## src/rtl/unidad_control_multiciclo_pkg.sv

```systemverilog
// paquete_control: shared types and encodings for the multicycle RV32I control unit.
//   - estado_t : FSM states
//   - clase_t  : instruction class produced by the decoder
//   - opcode constants, sel_imm codes (immediate generator encoding),
//     alu_src / pc_src / wb_sel mux encodings
package paquete_control;

    typedef enum logic [2:0] {
        S_FETCH  = 3'd0,
        S_DECODE = 3'd1,
        S_EXEC   = 3'd2,
        S_MEM    = 3'd3,
        S_WB     = 3'd4,
        S_TRAP   = 3'd5
    } estado_t;

    typedef enum logic [3:0] {
        CL_R      = 4'd0,
        CL_OPIMM  = 4'd1,
        CL_LUI    = 4'd2,
        CL_AUIPC  = 4'd3,
        CL_LOAD   = 4'd4,
        CL_STORE  = 4'd5,
        CL_BRANCH = 4'd6,
        CL_JAL    = 4'd7,
        CL_JALR   = 4'd8,
        CL_ILEGAL = 4'd9
    } clase_t;

    // Opcodes (instr[6:0])
    localparam logic [6:0] OPC_OP     = 7'b0110011;
    localparam logic [6:0] OPC_OPIMM  = 7'b0010011;
    localparam logic [6:0] OPC_LUI    = 7'b0110111;
    localparam logic [6:0] OPC_AUIPC  = 7'b0010111;
    localparam logic [6:0] OPC_LOAD   = 7'b0000011;
    localparam logic [6:0] OPC_STORE  = 7'b0100011;
    localparam logic [6:0] OPC_BRANCH = 7'b1100011;
    localparam logic [6:0] OPC_JAL    = 7'b1101111;
    localparam logic [6:0] OPC_JALR   = 7'b1100111;

    // Immediate generator select codes
    localparam logic [2:0] IMM_I     = 3'b000;
    localparam logic [2:0] IMM_SHAMT = 3'b001;
    localparam logic [2:0] IMM_S     = 3'b010;
    localparam logic [2:0] IMM_U     = 3'b011;
    localparam logic [2:0] IMM_B     = 3'b100;
    localparam logic [2:0] IMM_J     = 3'b101;
    localparam logic [2:0] IMM_ZERO  = 3'b111;

    // ALU operand A mux
    localparam logic [1:0] SRC_A_RS1  = 2'b00;
    localparam logic [1:0] SRC_A_PC   = 2'b01;
    localparam logic [1:0] SRC_A_ZERO = 2'b10;

    // ALU operand B mux
    localparam logic SRC_B_RS2 = 1'b0;
    localparam logic SRC_B_IMM = 1'b1;

    // PC source mux
    localparam logic [1:0] PC_PLUS4  = 2'b00;
    localparam logic [1:0] PC_ALU    = 2'b01;
    localparam logic [1:0] PC_ALU_AL = 2'b10;  // JALR: bit0 cleared

    // Write-back mux
    localparam logic [1:0] WB_ALU = 2'b00;
    localparam logic [1:0] WB_MEM = 2'b01;
    localparam logic [1:0] WB_PC4 = 2'b10;

    localparam logic [3:0] ALU_ADD = 4'b0000;

endpackage

```

## src/rtl/unidad_control_multiciclo_decodificador.sv

```systemverilog
// decodificador_instr: purely combinational instruction decode.
//   instr   in  32 : instruction register contents
//   clase   out    : instruction class
//   sel_imm out  3 : immediate generator select (111 for R-type / illegal)
//   alu_op  out  4 : {funct7[5], funct3} for R and shift-imm, {0, funct3}
//                    for other OP-IMM, ADD otherwise
//   illegal out  1 : opcode not recognised
module decodificador_instr
    import paquete_control::*;
(
    input  logic [31:0] instr,
    output clase_t      clase,
    output logic [2:0]  sel_imm,
    output logic [3:0]  alu_op,
    output logic        illegal
);

    logic [2:0] funct3;
    logic       funct7_5;
    logic       unused_bits;

    assign funct3      = instr[14:12];
    assign funct7_5    = instr[30];
    assign unused_bits = ^{instr[31], instr[29:15], instr[11:7]};

    always_comb begin
        clase   = CL_ILEGAL;
        sel_imm = IMM_ZERO;
        alu_op  = ALU_ADD;
        illegal = 1'b0;
        case (instr[6:0])
            OPC_OP: begin
                clase  = CL_R;
                alu_op = {funct7_5, funct3};
            end
            OPC_OPIMM: begin
                clase = CL_OPIMM;
                // Shifts carry the arithmetic/logical select in funct7[5]
                if (funct3 == 3'b001 || funct3 == 3'b101) begin
                    sel_imm = IMM_SHAMT;
                    alu_op  = {funct7_5, funct3};
                end else begin
                    sel_imm = IMM_I;
                    alu_op  = {1'b0, funct3};
                end
            end
            OPC_LUI: begin
                clase   = CL_LUI;
                sel_imm = IMM_U;
            end
            OPC_AUIPC: begin
                clase   = CL_AUIPC;
                sel_imm = IMM_U;
            end
            OPC_LOAD: begin
                clase   = CL_LOAD;
                sel_imm = IMM_I;
            end
            OPC_STORE: begin
                clase   = CL_STORE;
                sel_imm = IMM_S;
            end
            OPC_BRANCH: begin
                clase   = CL_BRANCH;
                sel_imm = IMM_B;
            end
            OPC_JAL: begin
                clase   = CL_JAL;
                sel_imm = IMM_J;
            end
            OPC_JALR: begin
                clase   = CL_JALR;
                sel_imm = IMM_I;
            end
            default: illegal = 1'b1;
        endcase
    end

endmodule

```

## src/rtl/unidad_control_multiciclo.sv

```systemverilog
// unidad_control_multiciclo: multicycle control FSM for the RV32I core.
// Sequences FETCH -> DECODE -> EXEC -> [MEM] -> [WB] over a shared
// single-port memory, one instruction in flight.
//   clk, rst (sync, active high)
//   instr, branch_taken, mem_ack              : inputs
//   mem_req, mem_we, mem_addr_sel             : memory handshake
//   ir_we, pc_we, pc_src                      : IR / PC update
//   sel_imm, alu_src_a, alu_src_b, alu_op     : datapath selects
//   rf_we, wb_sel                             : register write-back
//   instr_ret                                 : retired instruction count
//   illegal                                   : sticky illegal flag
// Optional macro ILLEGAL_INSTR_TRAP_EN: illegal opcodes park the FSM in
// TRAP with illegal = 1; otherwise they are dropped as NOPs and illegal = 0.
module unidad_control_multiciclo
    import paquete_control::*;
(
    input  logic        clk,
    input  logic        rst,
    input  logic [31:0] instr,
    input  logic        branch_taken,
    input  logic        mem_ack,
    output logic        mem_req,
    output logic        mem_we,
    output logic        mem_addr_sel,
    output logic        ir_we,
    output logic        pc_we,
    output logic [1:0]  pc_src,
    output logic [2:0]  sel_imm,
    output logic [1:0]  alu_src_a,
    output logic        alu_src_b,
    output logic [3:0]  alu_op,
    output logic        rf_we,
    output logic [1:0]  wb_sel,
    output logic [31:0] instr_ret,
    output logic        illegal
);

    estado_t     estado, estado_sig;
    clase_t      clase;
    logic [2:0]  dec_sel_imm;
    logic [3:0]  dec_alu_op;
    logic        dec_illegal;
    logic [31:0] cnt_ret;
    logic        retira;

    decodificador_instr u_dec (
        .instr   (instr),
        .clase   (clase),
        .sel_imm (dec_sel_imm),
        .alu_op  (dec_alu_op),
        .illegal (dec_illegal)
    );

    // An instruction retires when the FSM returns to FETCH from a working state
    assign retira = (estado == S_EXEC || estado == S_MEM || estado == S_WB) &&
                    (estado_sig == S_FETCH);

    always_ff @(posedge clk) begin
        if (rst) begin
            estado  <= S_FETCH;
            cnt_ret <= '0;
        end else begin
            estado <= estado_sig;
            if (retira)
                cnt_ret <= cnt_ret + 32'd1;
        end
    end

    always_comb begin
        estado_sig = estado;
        case (estado)
            S_FETCH:  if (mem_ack) estado_sig = S_DECODE;
            S_DECODE: begin
                if (dec_illegal) begin
`ifdef ILLEGAL_INSTR_TRAP_EN
                    estado_sig = S_TRAP;
`else
                    estado_sig = S_FETCH;
`endif
                end else begin
                    estado_sig = S_EXEC;
                end
            end
            S_EXEC: begin
                case (clase)
                    CL_BRANCH:         estado_sig = S_FETCH;
                    CL_LOAD, CL_STORE: estado_sig = S_MEM;
                    default:           estado_sig = S_WB;
                endcase
            end
            S_MEM:    if (mem_ack) estado_sig = (clase == CL_LOAD) ? S_WB : S_FETCH;
            S_WB:     estado_sig = S_FETCH;
            S_TRAP:   estado_sig = S_TRAP;
            default:  estado_sig = S_FETCH;
        endcase
    end

    // Output decode. Reset forces the idle values combinationally so a store
    // caught mid-MEM drops mem_we in the same cycle rst rises.
    always_comb begin
        mem_req      = 1'b0;
        mem_we       = 1'b0;
        mem_addr_sel = 1'b0;
        ir_we        = 1'b0;
        pc_we        = 1'b0;
        pc_src       = PC_PLUS4;
        sel_imm      = IMM_ZERO;
        alu_src_a    = SRC_A_RS1;
        alu_src_b    = SRC_B_RS2;
        alu_op       = ALU_ADD;
        rf_we        = 1'b0;
        wb_sel       = WB_ALU;
        if (!rst) begin
            // Immediate and ALU selects stay stable from decode to write-back
            // so a combinational ALU keeps producing the address / result.
            if (estado == S_DECODE || estado == S_EXEC ||
                estado == S_MEM    || estado == S_WB)
                sel_imm = dec_sel_imm;
            if (estado == S_EXEC || estado == S_MEM || estado == S_WB) begin
                alu_op    = dec_alu_op;
                alu_src_b = (clase == CL_R) ? SRC_B_RS2 : SRC_B_IMM;
                case (clase)
                    CL_LUI:                       alu_src_a = SRC_A_ZERO;
                    CL_AUIPC, CL_BRANCH, CL_JAL:  alu_src_a = SRC_A_PC;
                    default:                      alu_src_a = SRC_A_RS1;
                endcase
            end
            case (estado)
                S_FETCH: begin
                    mem_req = 1'b1;
                    ir_we   = mem_ack;
                    pc_we   = mem_ack;
                end
                S_EXEC: begin
                    case (clase)
                        CL_BRANCH: begin
                            pc_we  = branch_taken;
                            pc_src = PC_ALU;
                        end
                        CL_JAL: begin
                            pc_we  = 1'b1;
                            pc_src = PC_ALU;
                        end
                        CL_JALR: begin
                            pc_we  = 1'b1;
                            pc_src = PC_ALU_AL;
                        end
                        default: ;
                    endcase
                end
                S_MEM: begin
                    mem_req      = 1'b1;
                    mem_addr_sel = 1'b1;
                    mem_we       = (clase == CL_STORE);
                end
                S_WB: begin
                    rf_we = 1'b1;
                    case (clase)
                        CL_LOAD:         wb_sel = WB_MEM;
                        CL_JAL, CL_JALR: wb_sel = WB_PC4;
                        default:         wb_sel = WB_ALU;
                    endcase
                end
                default: ;
            endcase
        end
    end

    assign instr_ret = rst ? '0 : cnt_ret;

`ifdef ILLEGAL_INSTR_TRAP_EN
    assign illegal = !rst && (estado == S_TRAP);
`else
    assign illegal = 1'b0;
`endif

endmodule

```

## config.mk

```make
export PLATFORM = asap7
export DESIGN_NAME = unidad_control_multiciclo
export DESIGN_NICKNAME = d
export VERILOG_FILES = /design/src/rtl/unidad_control_multiciclo_pkg.sv /design/src/rtl/unidad_control_multiciclo_decodificador.sv /design/src/rtl/unidad_control_multiciclo.sv
export SDC_FILE = /design/constraint.sdc
export NUM_CORES = 1
export LEC_CHECK = 0
export ABC_AREA = 1
export BUFFER_PORTS_ARGS = -buffer_cell BUFx2_ASAP7_75t_R
export CAP_MARGIN = 0
export CORE_ASPECT_RATIO = 0.75
export CORE_MARGIN = 1
export CORE_UTILIZATION = 59
export CORNER = BC
export DETAILED_ROUTE_END_ITERATION = 8
export PLACE_DENSITY = 0.88
export SYNTH_ARGS = -nofsm -noshare
export SYNTH_HDL_FRONTEND = slang
export SYNTH_SLANG_ARGS = --single-unit
```

## constraint.sdc

```tcl
# times in ps, capacitances in fF
create_clock -name clk -period 530 [get_ports clk]
set_input_delay 106 -clock clk [delete_from_list [all_inputs] [get_ports clk]]
set_output_delay 106 -clock clk [all_outputs]
set_load 3 [all_outputs]
```

**Word-level counts from Yosys, hierarchy flattened**

Index checks and enable logic that the tools add are counted.

- Add/subtract/negate cells: 1
- Multiply operators: 0
- Div/mod/pow operators: 0
- $lt $le $gt $ge: 0
- Equal/unequal tests: 23
- Shift operators: 0
- Multiplexer cells: 41
- Bitwise logic cells: 0
- Reductions and logical operators: 18

Operators by type and width:

| kind | count |
|---|---|
| one-hot mux 4 bit (9 select lines) | 1 |
| adder 32 x 1 -> 32 bit, second input constant | 1 |
| two-way mux 32 bit | 1 |
| == test 7 x 6 -> 1 bit, second input constant | 3 |
| == test 7 bit, second input constant | 3 |
| one-hot mux 3 bit (6 select lines) | 1 |
| == test 4 x 3 -> 1 bit, second input constant | 4 |
| two-way mux 1 bit | 15 |
| two-way mux 3 bit | 5 |
| one-hot mux 3 bit (5 select lines) | 1 |
| == test 7 x 5 -> 1 bit, second input constant | 2 |
| two-way mux 2 bit | 7 |
| two-way mux 4 bit | 3 |
| one-hot mux 2 bit (2 select lines) | 3 |
| OR reduction 2 bit | 6 |
| == test 3 bit, second input constant | 3 |
| OR reduction 9 bit | 1 |
| == test 4 x 2 -> 1 bit, second input constant | 2 |
| one-hot mux 4 bit (2 select lines) | 1 |
| == test 7 x 2 -> 1 bit, second input constant | 1 |
| == test 3 x 1 -> 1 bit, second input constant | 2 |
| == test 3 x 2 -> 1 bit, second input constant | 2 |
| zero test 3 bit | 2 |
| logical OR 1 bit | 6 |
| other kinds (6) | 7 |

- Flip-flop bits (word level): 35
- Latch bits: 0
- Bits in writable memories: 0
- ROM bits: 0
- Input port bits: 36
- Output and inout port bits: 53
- Logic and storage cells: 85
- Memories kept: 0

**Longest topological paths before layout**

Gate-level depths: netlist (run 1).

- Depth in word-level cells: 8
- Depth in mapped cells: 12

**Modules after synthesis**

From an unflattened synthesis (run 1), not the netlist that was laid out.

- Cell total of the unflattened synthesis: 484
- Area total of the unflattened synthesis: 53.421 µm²

By module, submodules not included:

| module | times used | cells an instance | area an instance (µm²) | seq. area each (µm²) |
|---|---|---|---|---|
| unidad_control_multiciclo | 1 | 421 | 46.700 | 10.206 |
| decodificador_instr | 1 | 63 | 6.721 | 0.000 |

**Least setup slack after synthesis (run 1)**

OpenSTA, ideal clock, no wires.

- Path type: input-to-output
- From: in rst
- To: out sel_imm[0]
- Arrival: 247.9 ps
- Data required time: 424.0 ps
- Setup slack: 176.1 ps
- Stages: 7
- Path through: BUFx2 > INVx1 > AND3x1 > AO21x1 > OA21x2 > AND3x1 > NAND2x1

- Longest elaborated chain between the ends: 1

RTL lines:

| what | line | RTL |
|---|---|---|
| from (decl) | unidad_control_multiciclo.sv:18 | `input logic rst,` |
| two-way mux 3 bit | unidad_control_multiciclo.sv:113 | `if (!rst) begin` |
| to (decl) | unidad_control_multiciclo.sv:28 | `output logic [2:0] sel_imm,` |

No other way between the ends.

**Worst setup path after layout (run 1)**

Same ends and word-level chain as after synthesis.

==> run metrics, run 1 <==
H-Tree Level Count=2; RSZ-0062 raised after global routing=no; Max clock buf depth=2; minimum clock period=445 ps; Netlist Area Pre-Place=44.1 um2; DIE AREA=114 um2; status=complete, no violations; Root Driver=BUFx2; Synth-to-Final Area Change=12.8%; FF-to-FF setup slack=253 ps; I/O Pins=89; Tightest Hold Check Type=reg -> reg; initial DRC count=64; Setup crit end kind=primary output; Worst-path clk slew=24 ps; crit path to=sel_imm[0]; slowest cell on the critical path=INVx1; Post-Place Worst Slack=86.6 ps; P_leak=29.8 nW; Final GP Congestion=0.611; n_diodes=0; Core Rows=27; Max stage delay on crit path=70 ps; DPL Wire Length=645 um; Final WS setup=85.5 ps; Pins Over Slew Limit=0; fin util=68.7%; pin count of the biggest net entering global routing=40; wire per inst=1.54 um; setup_tns=0 ps; Max-slew headroom=52.0%; global-route wire length before repair=1.32 mm; ratio of cells with drive above 1 in the final layout=29.8%; Worst-Margin Slew=154 ps; CTS tree=done; clock latency on the worst-skew pair=39 ps; crit path from=rst; post-synthesis sequential area ratio=23.1%; die width=12.0 um; fmax=2250 MHz; I/O Buffers=66; overall die height=9.49 um; Crit path required time=424 ps; grt ovf=0; fin crit share=83.9%; Vias/cell=6.23; setup bufs post-CTS=0; antenna-violating nets left=0; Post-route DRC=0; Yosys cell types=37; area leader, netlist=DFFHQNx1; Avg Cell Area, Syn=0.112 um2; Pwr Density=3630 nW/um2; drt total wl=780 um; maxcap violations=0; Setup Skew=3.06 ps; Mapped Cells=392; Inserted Clock Buffers=5; Max Fanout on Critical Path=23; NumNets Final=488; Fin. Hold Viols=0; VDD IR max=1410 uV; Post-Synthesis Net Count=428; Yosys warning count=1; # hold bufs at CTS=0; R2R Path Start=estado[2]; gr usage total=8.66%; Setup violations, final=0; TritonRoute pass-1 iters=3; top-area cell type share of the netlist area=23.1%; Filler cells=399; post-cts resize count=0; vias in the first global route=3044; Clock Sinks=35; R2R depth=9; FF-to-FF End=cnt_ret[31]; Data arrival, critical path=339 ps; Vias=3161; synth top area cells=DFFHQNx1 23%, NOR2x1 17%, NAND2x1 7.5%, AOI21x1 7.4%, AND3x1 6.7%; Yosys reg bits=35; Std-Cell Core Area=72.4 um2; startpoint types=input port; starting density of the core=60.9%; critical path, cell by cell=BUFx2 > INVx1 > AND3x1 > AO21x1 > OA21x2 > AND3x1 > NAND2x1 > BUFx2; kind of critical path=in -> out; total power=0.181 mW; hold path cells=1
## stage by stage
stage          hold slack, ps  instances  instance area (um2)
5_1_grt                  46.3        507                 49.7
3_3_place_gp             42.4        499                 49.1
3_5_place_dp             43.1        499                 49.1
4_1_cts                  44.3        507                 49.7
2_1_floorplan            39.9        392                 44.1
6_report                 44.4        507                 49.7
## critical path, delay by kind of cell
family | cells | cell delay (ps)
buffers and inverters | 3 | 126
AO/OA/AOI/OAI | 2 | 39
AND/OR/NAND/NOR | 3 | 58
## area by class of cell
| cell class | instances | area (um2) | share of cell area [%] |
|---|---|---|---|
| well taps | 54 | 1.57 | 3.17 |
| flip-flops and latches | 35 | 10.2 | 20.5 |
| clock buffers | 8 | 0.671 | 1.35 |
| inverters | 53 | 2.46 | 4.95 |
| repair buffers | 67 | 4.90 | 9.85 |
| multi-input cells | 289 | 29.9 | 60.1 |
| tie cells | 1 | 0.0437 | 0.0879 |
## logic make-up after synthesis
family / after synthesis / synth area share, %
and+or+nand+nor: 230 / 52.1
buffers and inverters: 67 / 8.96
AOI/OAI and AO/OA: 55 / 14.2
DFF: 35 / 23.1
xor gates and xnor gates: 4 / 1.52
other: 1 / 0.0992
## metal layers
layer / GRT usage (%) / wire length [um]
M2: 21.1 / 341
M3: 15.9 / 340
M4: 2.67 / 69
M5: 2.29 / 29
M6: 0 / 0
M7: 0 / 0
## state kept, by name (all words and copies together), names as in the netlist
signal,count
cnt_ret,32
estado,3
## where the power goes
group	total, mW	leakage [nW]	internal (mW)	switching (mW)
logic	0.0225	23.6	0.00684	0.0156
registers	0.0994	5.77	0.0990	0.000361
clock network	0.0587	0.435	0.0242	0.0346
total	0.181	29.8	0.130	0.0506
## layout by cell type (no fill, tap or decap), types with 5 or more instances in the layout
cell / synthesis / final
OA21x2: 5 / 5
BUFx2: 10 / 72
INVx1: 47 / 47
NAND3x1: 7 / 7
NOR3x1: 10 / 10
NOR2x1: 85 / 85
OAI21x1: 9 / 9
NOR2x2: 9 / 9
OR4x1: 5 / 5
AND3x1: 34 / 34
NAND2x2: 10 / 10
AND2x2: 20 / 20
DFFHQNx1: 35 / 35
AOI21x1: 28 / 28
NAND2x1: 38 / 38
AO21x1: 8 / 8
## Yosys cell counts
library cell / n
AND2x2: 20
AND2x4: 2
AND3x1: 34
AND4x1: 3
AND5x1: 1
AO21x1: 8
AOI211x1: 2
AOI21x1: 28
BUFx12f: 2
BUFx2: 10
BUFx3: 1
BUFx6f: 1
DFFHQNx1: 35
INVx1: 47
INVx2: 3
INVx3: 2
INVx4: 1
NAND2x1: 38
NAND2x2: 10
NAND3x1: 7
NAND3x2: 1
NOR2x1: 85
NOR2x2: 9
NOR3x1: 10
OA211x2: 2
OA21x2: 5
OAI21x1: 9
OAI22x1: 1
OR2x2: 3
OR3x1: 1
OR4x1: 5
OR5x1: 1
TIELOx1: 1
XNOR2x1: 1
XNOR2x2: 1
XOR2x1: 1
XOR2x2: 1
## how the worst min path moves through the flow
stage                     from         end  slack [ps]
finish              cnt_ret[5]  cnt_ret[5]          44
global route        cnt_ret[5]  cnt_ret[5]          46
CTS                 cnt_ret[5]  cnt_ret[5]          44
detailed placement  cnt_ret[5]  cnt_ret[5]          43
global placement    cnt_ret[5]  cnt_ret[5]          42
floorplan           cnt_ret[5]  cnt_ret[5]          40
No activity file was read; power rests on OpenSTA's default activity.
==> inputs of run 2 (changes only) <==
Settings changed: CORE_UTILIZATION 59 to 49, PLACE_DENSITY 0.88 to 0.78.
Clock period 530 ps to 400 ps, I/O delays scaled along.
==> run 2 against run 1 <==
Largest power group unchanged. Clock power grew 74%. Sequential share of layout area shrank 0.27 points. Power grew 46%. Core utilization shrank 12 points. Largest cell class unchanged.
==> run metrics, run 2 (synthesis results as in run 1) <==
grt ovf=0; final instance area=50.4 um2; Fin. Hold Viols=0; setup_tns=0 ps; dpl cell area=49.5 um2; startpoint types=input port; Core Rows=30; Final Instance Count excl. Fillers=515; Synth-to-Final Area Change=14.3%; P_leak=30.3 nW; fin util=57.0%; Max Fanout on Critical Path=5; Max clock buf depth=2; Crit path required time=320 ps; vias in the first global route=3099; Clock Sinks=35; post-cts resize count=0; largest reg by FF count=cnt_ret; Post-route DRC=0; Setup Skew=2.38 ps; setup bufs post-CTS=0; Setup violations, final=0; die width=13.0 um; Root Driver=BUFx4; Worst-path clk slew=18 ps; fin crit share=85.7%; RSZ-0062 raised after global routing=no; Pins Over Slew Limit=0; biggest regs=cnt_ret: 32 flops, estado: 3 flops; Data arrival, critical path=263 ps; # hold bufs at CTS=0; VDD IR max=2450 uV; NumNets Final=490; antenna-violating nets left=0; Max-slew headroom=48.6%; Setup crit end kind=primary output; gr usage total=7.69%; overall die height=10.2 um; Vias=3234; Worst-Margin Slew=164 ps; initial DRC count=48; clock latency on the worst-skew pair=42 ps; DPL Wire Length=672 um; Pwr Density=5240 nW/um2; TritonRoute pass-1 iters=3; I/O Buffers=66; maxcap violations=0; Tightest Hold Check Type=reg -> reg; ratio of cells with drive above 1 in the final layout=30.1%; Std-Cell Core Area=88.4 um2; wire per inst=1.59 um; CTS tree=done; Placed Cells=507; DIE AREA=132 um2; highest-count cells in the layout ignoring fill and taps=85 x NOR2x1, 66 x BUFx2, 47 x INVx1; drt total wl=820 um; kind of critical path=in -> out; Inserted Clock Buffers=5; pin count of the biggest net entering global routing=60; total power=0.264 mW; status=complete, no violations; starting density of the core=49.9%; minimum clock period=343 ps; Vias/cell=6.28; global-route wire length before repair=1.33 mm; Final GP Congestion=0.587; H-Tree Level Count=2; fmax=2920 MHz; n_diodes=0; I/O Pins=89; commonest non-fill, non-tap cell in the layout=NOR2x1; max reg flops=32
==> run 2: stage by stage <==
stage / setup slack, ps / hold slack (ps)
2_1_floorplan: 98.1 / 39.9
3_3_place_gp: 63.1 / 42.5
3_5_place_dp: 59.8 / 41.7
4_1_cts: 59.9 / 42.4
5_1_grt: 47.5 / 44.3
6_report: 57.3 / 42.2
==> run 2: cell type report <==
type | count | area [um2]
well taps | 60 | 1.75
clock inverters | 2 | 0.175
multi-input cells | 289 | 29.9
repair buffers | 69 | 5.13
fillers | 496 | 38.0
tie cells | 1 | 0.0437
flip-flops and latches | 35 | 10.2
clock buffers | 6 | 0.744
inverters | 53 | 2.46
==> run 2: path summary, 6_finish.rpt <==
| kind | start | cells after the start | endpoint | slack [ps] |
|---|---|---|---|---|
| min | cnt_ret[5] | 1 | cnt_ret[5] | 42 |
| min reg2reg | cnt_ret[5] | 1 | cnt_ret[5] | 42 |
| max | instr[5] | 12 | alu_src_a[0] | 57 |
| max reg2reg | estado[2] | 10 | cnt_ret[20] | 126 |
==> run 2: where the power goes <==
part / leakage [nW] / internal, mW / total (mW) / switching, mW
registers: 5.77 / 0.132 / 0.132 / 0.000467
logic: 23.8 / 0.00950 / 0.0306 / 0.0210
clock network: 0.739 / 0.0501 / 0.102 / 0.0515
total: 30.3 / 0.191 / 0.264 / 0.0730
==> run 2: critical path, cell delays in order <==
cell     delay [ps]
BUFx2            19
INVx3            13
NOR2x2           12
NAND2x1          21
NOR2x1           14
INVx1            10
AND2x2           20
INVx1            10
NOR2x1           10
INVx1             8
OA211x2          25
BUFx2            17
==> run 2: metal layers <==
| layer | share of wire, % | track usage [%] | routed length [um] |
|---|---|---|---|
| M2 | 41 | 18.5 | 337 |
| M3 | 44 | 14.3 | 359 |
| M4 | 10 | 2.73 | 84 |
| M5 | 4.6 | 1.94 | 38 |
| M6 | 0 | 0 | 0 |
| M7 | 0 | 0 | 0 |
==> inputs of run 3 (changes only) <==
Settings changed: PLACE_DENSITY 0.78 to 0.8.
==> run 3 against run 2 <==
Clock power is essentially flat. Via count grew 2.3%. Global-route usage grew 0.39 points. Fmax is essentially flat. First-iteration DRC count shrank 27%. Cell count is the same. Sequential share of layout area is essentially flat. Worst setup slack gained 0.20 ps. Sequential power is essentially flat.
==> run metrics, run 3 (synthesis results as in run 1) <==
minimum clock period=343 ps; Setup violations, final=0; dpl cell area=49.5 um2; Max-slew headroom=62.1%; biggest regs=cnt_ret: 32 flops, estado: 3 flops; die width=13.0 um; Final GP Congestion=0.574; Most common cell on crit path=INVx1; M4 routed WL=74 um; global-route wire length before repair=1.39 mm; Core Rows=30; Final Instance Count excl. Fillers=515; P_leak=30.5 nW; Pwr Density=5270 nW/um2; status=complete, no violations; fmax=2920 MHz; CTS tree=done; starting density of the core=49.9%; I/O Buffers=66; vias in the first global route=3208; Max clock buf depth=2; # hold bufs at CTS=0; critical path, cell by cell=BUFx2 > INVx3 > NOR2x2 > NAND2x1 > NOR2x1 > INVx1 > AND2x2 > INVx1 > NOR2x1 > INVx1 > OA211x2 > BUFx2; Post-Place Worst Slack=60.9 ps; post-cts resize count=0; startpoint types=input port; NumNets Final=490; RSZ-0062 raised after global routing=no; clock latency on the worst-skew pair=43 ps; Std-Cell Core Area=88.4 um2; Max stage delay on crit path=26 ps; M3 WL=372 um; Final WS setup=57.5 ps; Synth-to-Final Area Change=14.5%; initial DRC count=35; I/O Pins=89; wire per inst=1.61 um; n_diodes=0; grt ovf=0; drt total wl=829 um; Vias=3307; DPL Wire Length=662 um; maxcap violations=0; pin count of the biggest net entering global routing=60; setup_tns=0 ps; Clock Sinks=35; Crit path required time=320 ps; Root Driver=BUFx4; Worst-Margin Slew=121 ps; final instance area=50.5 um2; Pins Over Slew Limit=0; highest-count cells in the layout ignoring fill and taps=85 x NOR2x1, 66 x BUFx2, 47 x INVx1; gr usage total=8.08%; setup bufs post-CTS=0; total power=0.266 mW; max reg flops=32; slowest cell on the critical path=OA211x2; Post-route DRC=0; Max Fanout on Critical Path=5; Placed Cells=507; largest reg by FF count=cnt_ret; Setup crit end kind=primary output; DIE AREA=132 um2; DR top layer=M5; VDD IR max=2340 uV; ratio of cells with drive above 1 in the final layout=30.1%; WL M2=335 um; commonest non-fill, non-tap cell in the layout=NOR2x1; Tightest Hold Check Type=reg -> reg; kind of critical path=in -> out; H-Tree Level Count=2; overall die height=10.2 um; TritonRoute pass-1 iters=3; Vias/cell=6.42; Worst-path clk slew=18 ps; antenna-violating nets left=0; Setup Skew=2.72 ps; Data arrival, critical path=263 ps; Fin. Hold Viols=0; Inserted Clock Buffers=5; fin crit share=85.6%
-- run 3: changes by cell type in the layout (fill, tap and decap cells not counted) --
cell    delta
BUFx3      -1
BUFx4f     +1
BUFx6f     +1
INVx5      -1
-- run 3: path summary, 6_finish.rpt --
check,end,slack (ps),cells after the start,from
min reg2reg,cnt_ret[5],42,1,cnt_ret[5]
max,alu_src_a[0],57,12,instr[5]
min,cnt_ret[5],42,1,cnt_ret[5]
max reg2reg,cnt_ret[31],139,11,estado[2]
-- run 3: worst max-delay path: cells and delay by family --
family                 cells  cell delay [ps]
and+or+nand+nor            5               77
AOI/OAI and AO/OA          1               26
buffers and inverters      6               77
-- run 3: area by class of cell --
cell class / instances / area (um2)
clock inverter: 1 / 0.0729
tap: 60 / 1.75
inverter: 53 / 2.46
fill: 493 / 37.9
timing repair buffer: 69 / 5.19
tie: 1 / 0.0437
multi-input combinational: 289 / 29.9
clock buffer: 7 / 0.860
sequential: 35 / 10.2
-- run 3: per-stage QoR --
step | hold slack [ps] | utilization (%)
after floorplan | 39.9 | -
after global placement | 42.7 | 56.1
after detailed placement | 42.2 | 56.1
after CTS | 42.6 | 57.1
after global routing | 43.4 | 57.1
final | 42.4 | 57.1
-- run 3: per-layer routing --
layer  vias to the layer above  global-route usage (%)
M7                           -                       0
M6                           0                       0
M5                           0                    2.82
M4                          54                    2.61
M3                         171                    15.2
M2                        1721                    18.8
M1                        1361                       -
-- run 3: report_power, final --
part           leakage (nW)  internal [mW]  switching [mW]
clock                 0.745         0.0540          0.0494
combinational          23.9        0.00946          0.0211
sequential             5.77          0.132        0.000473
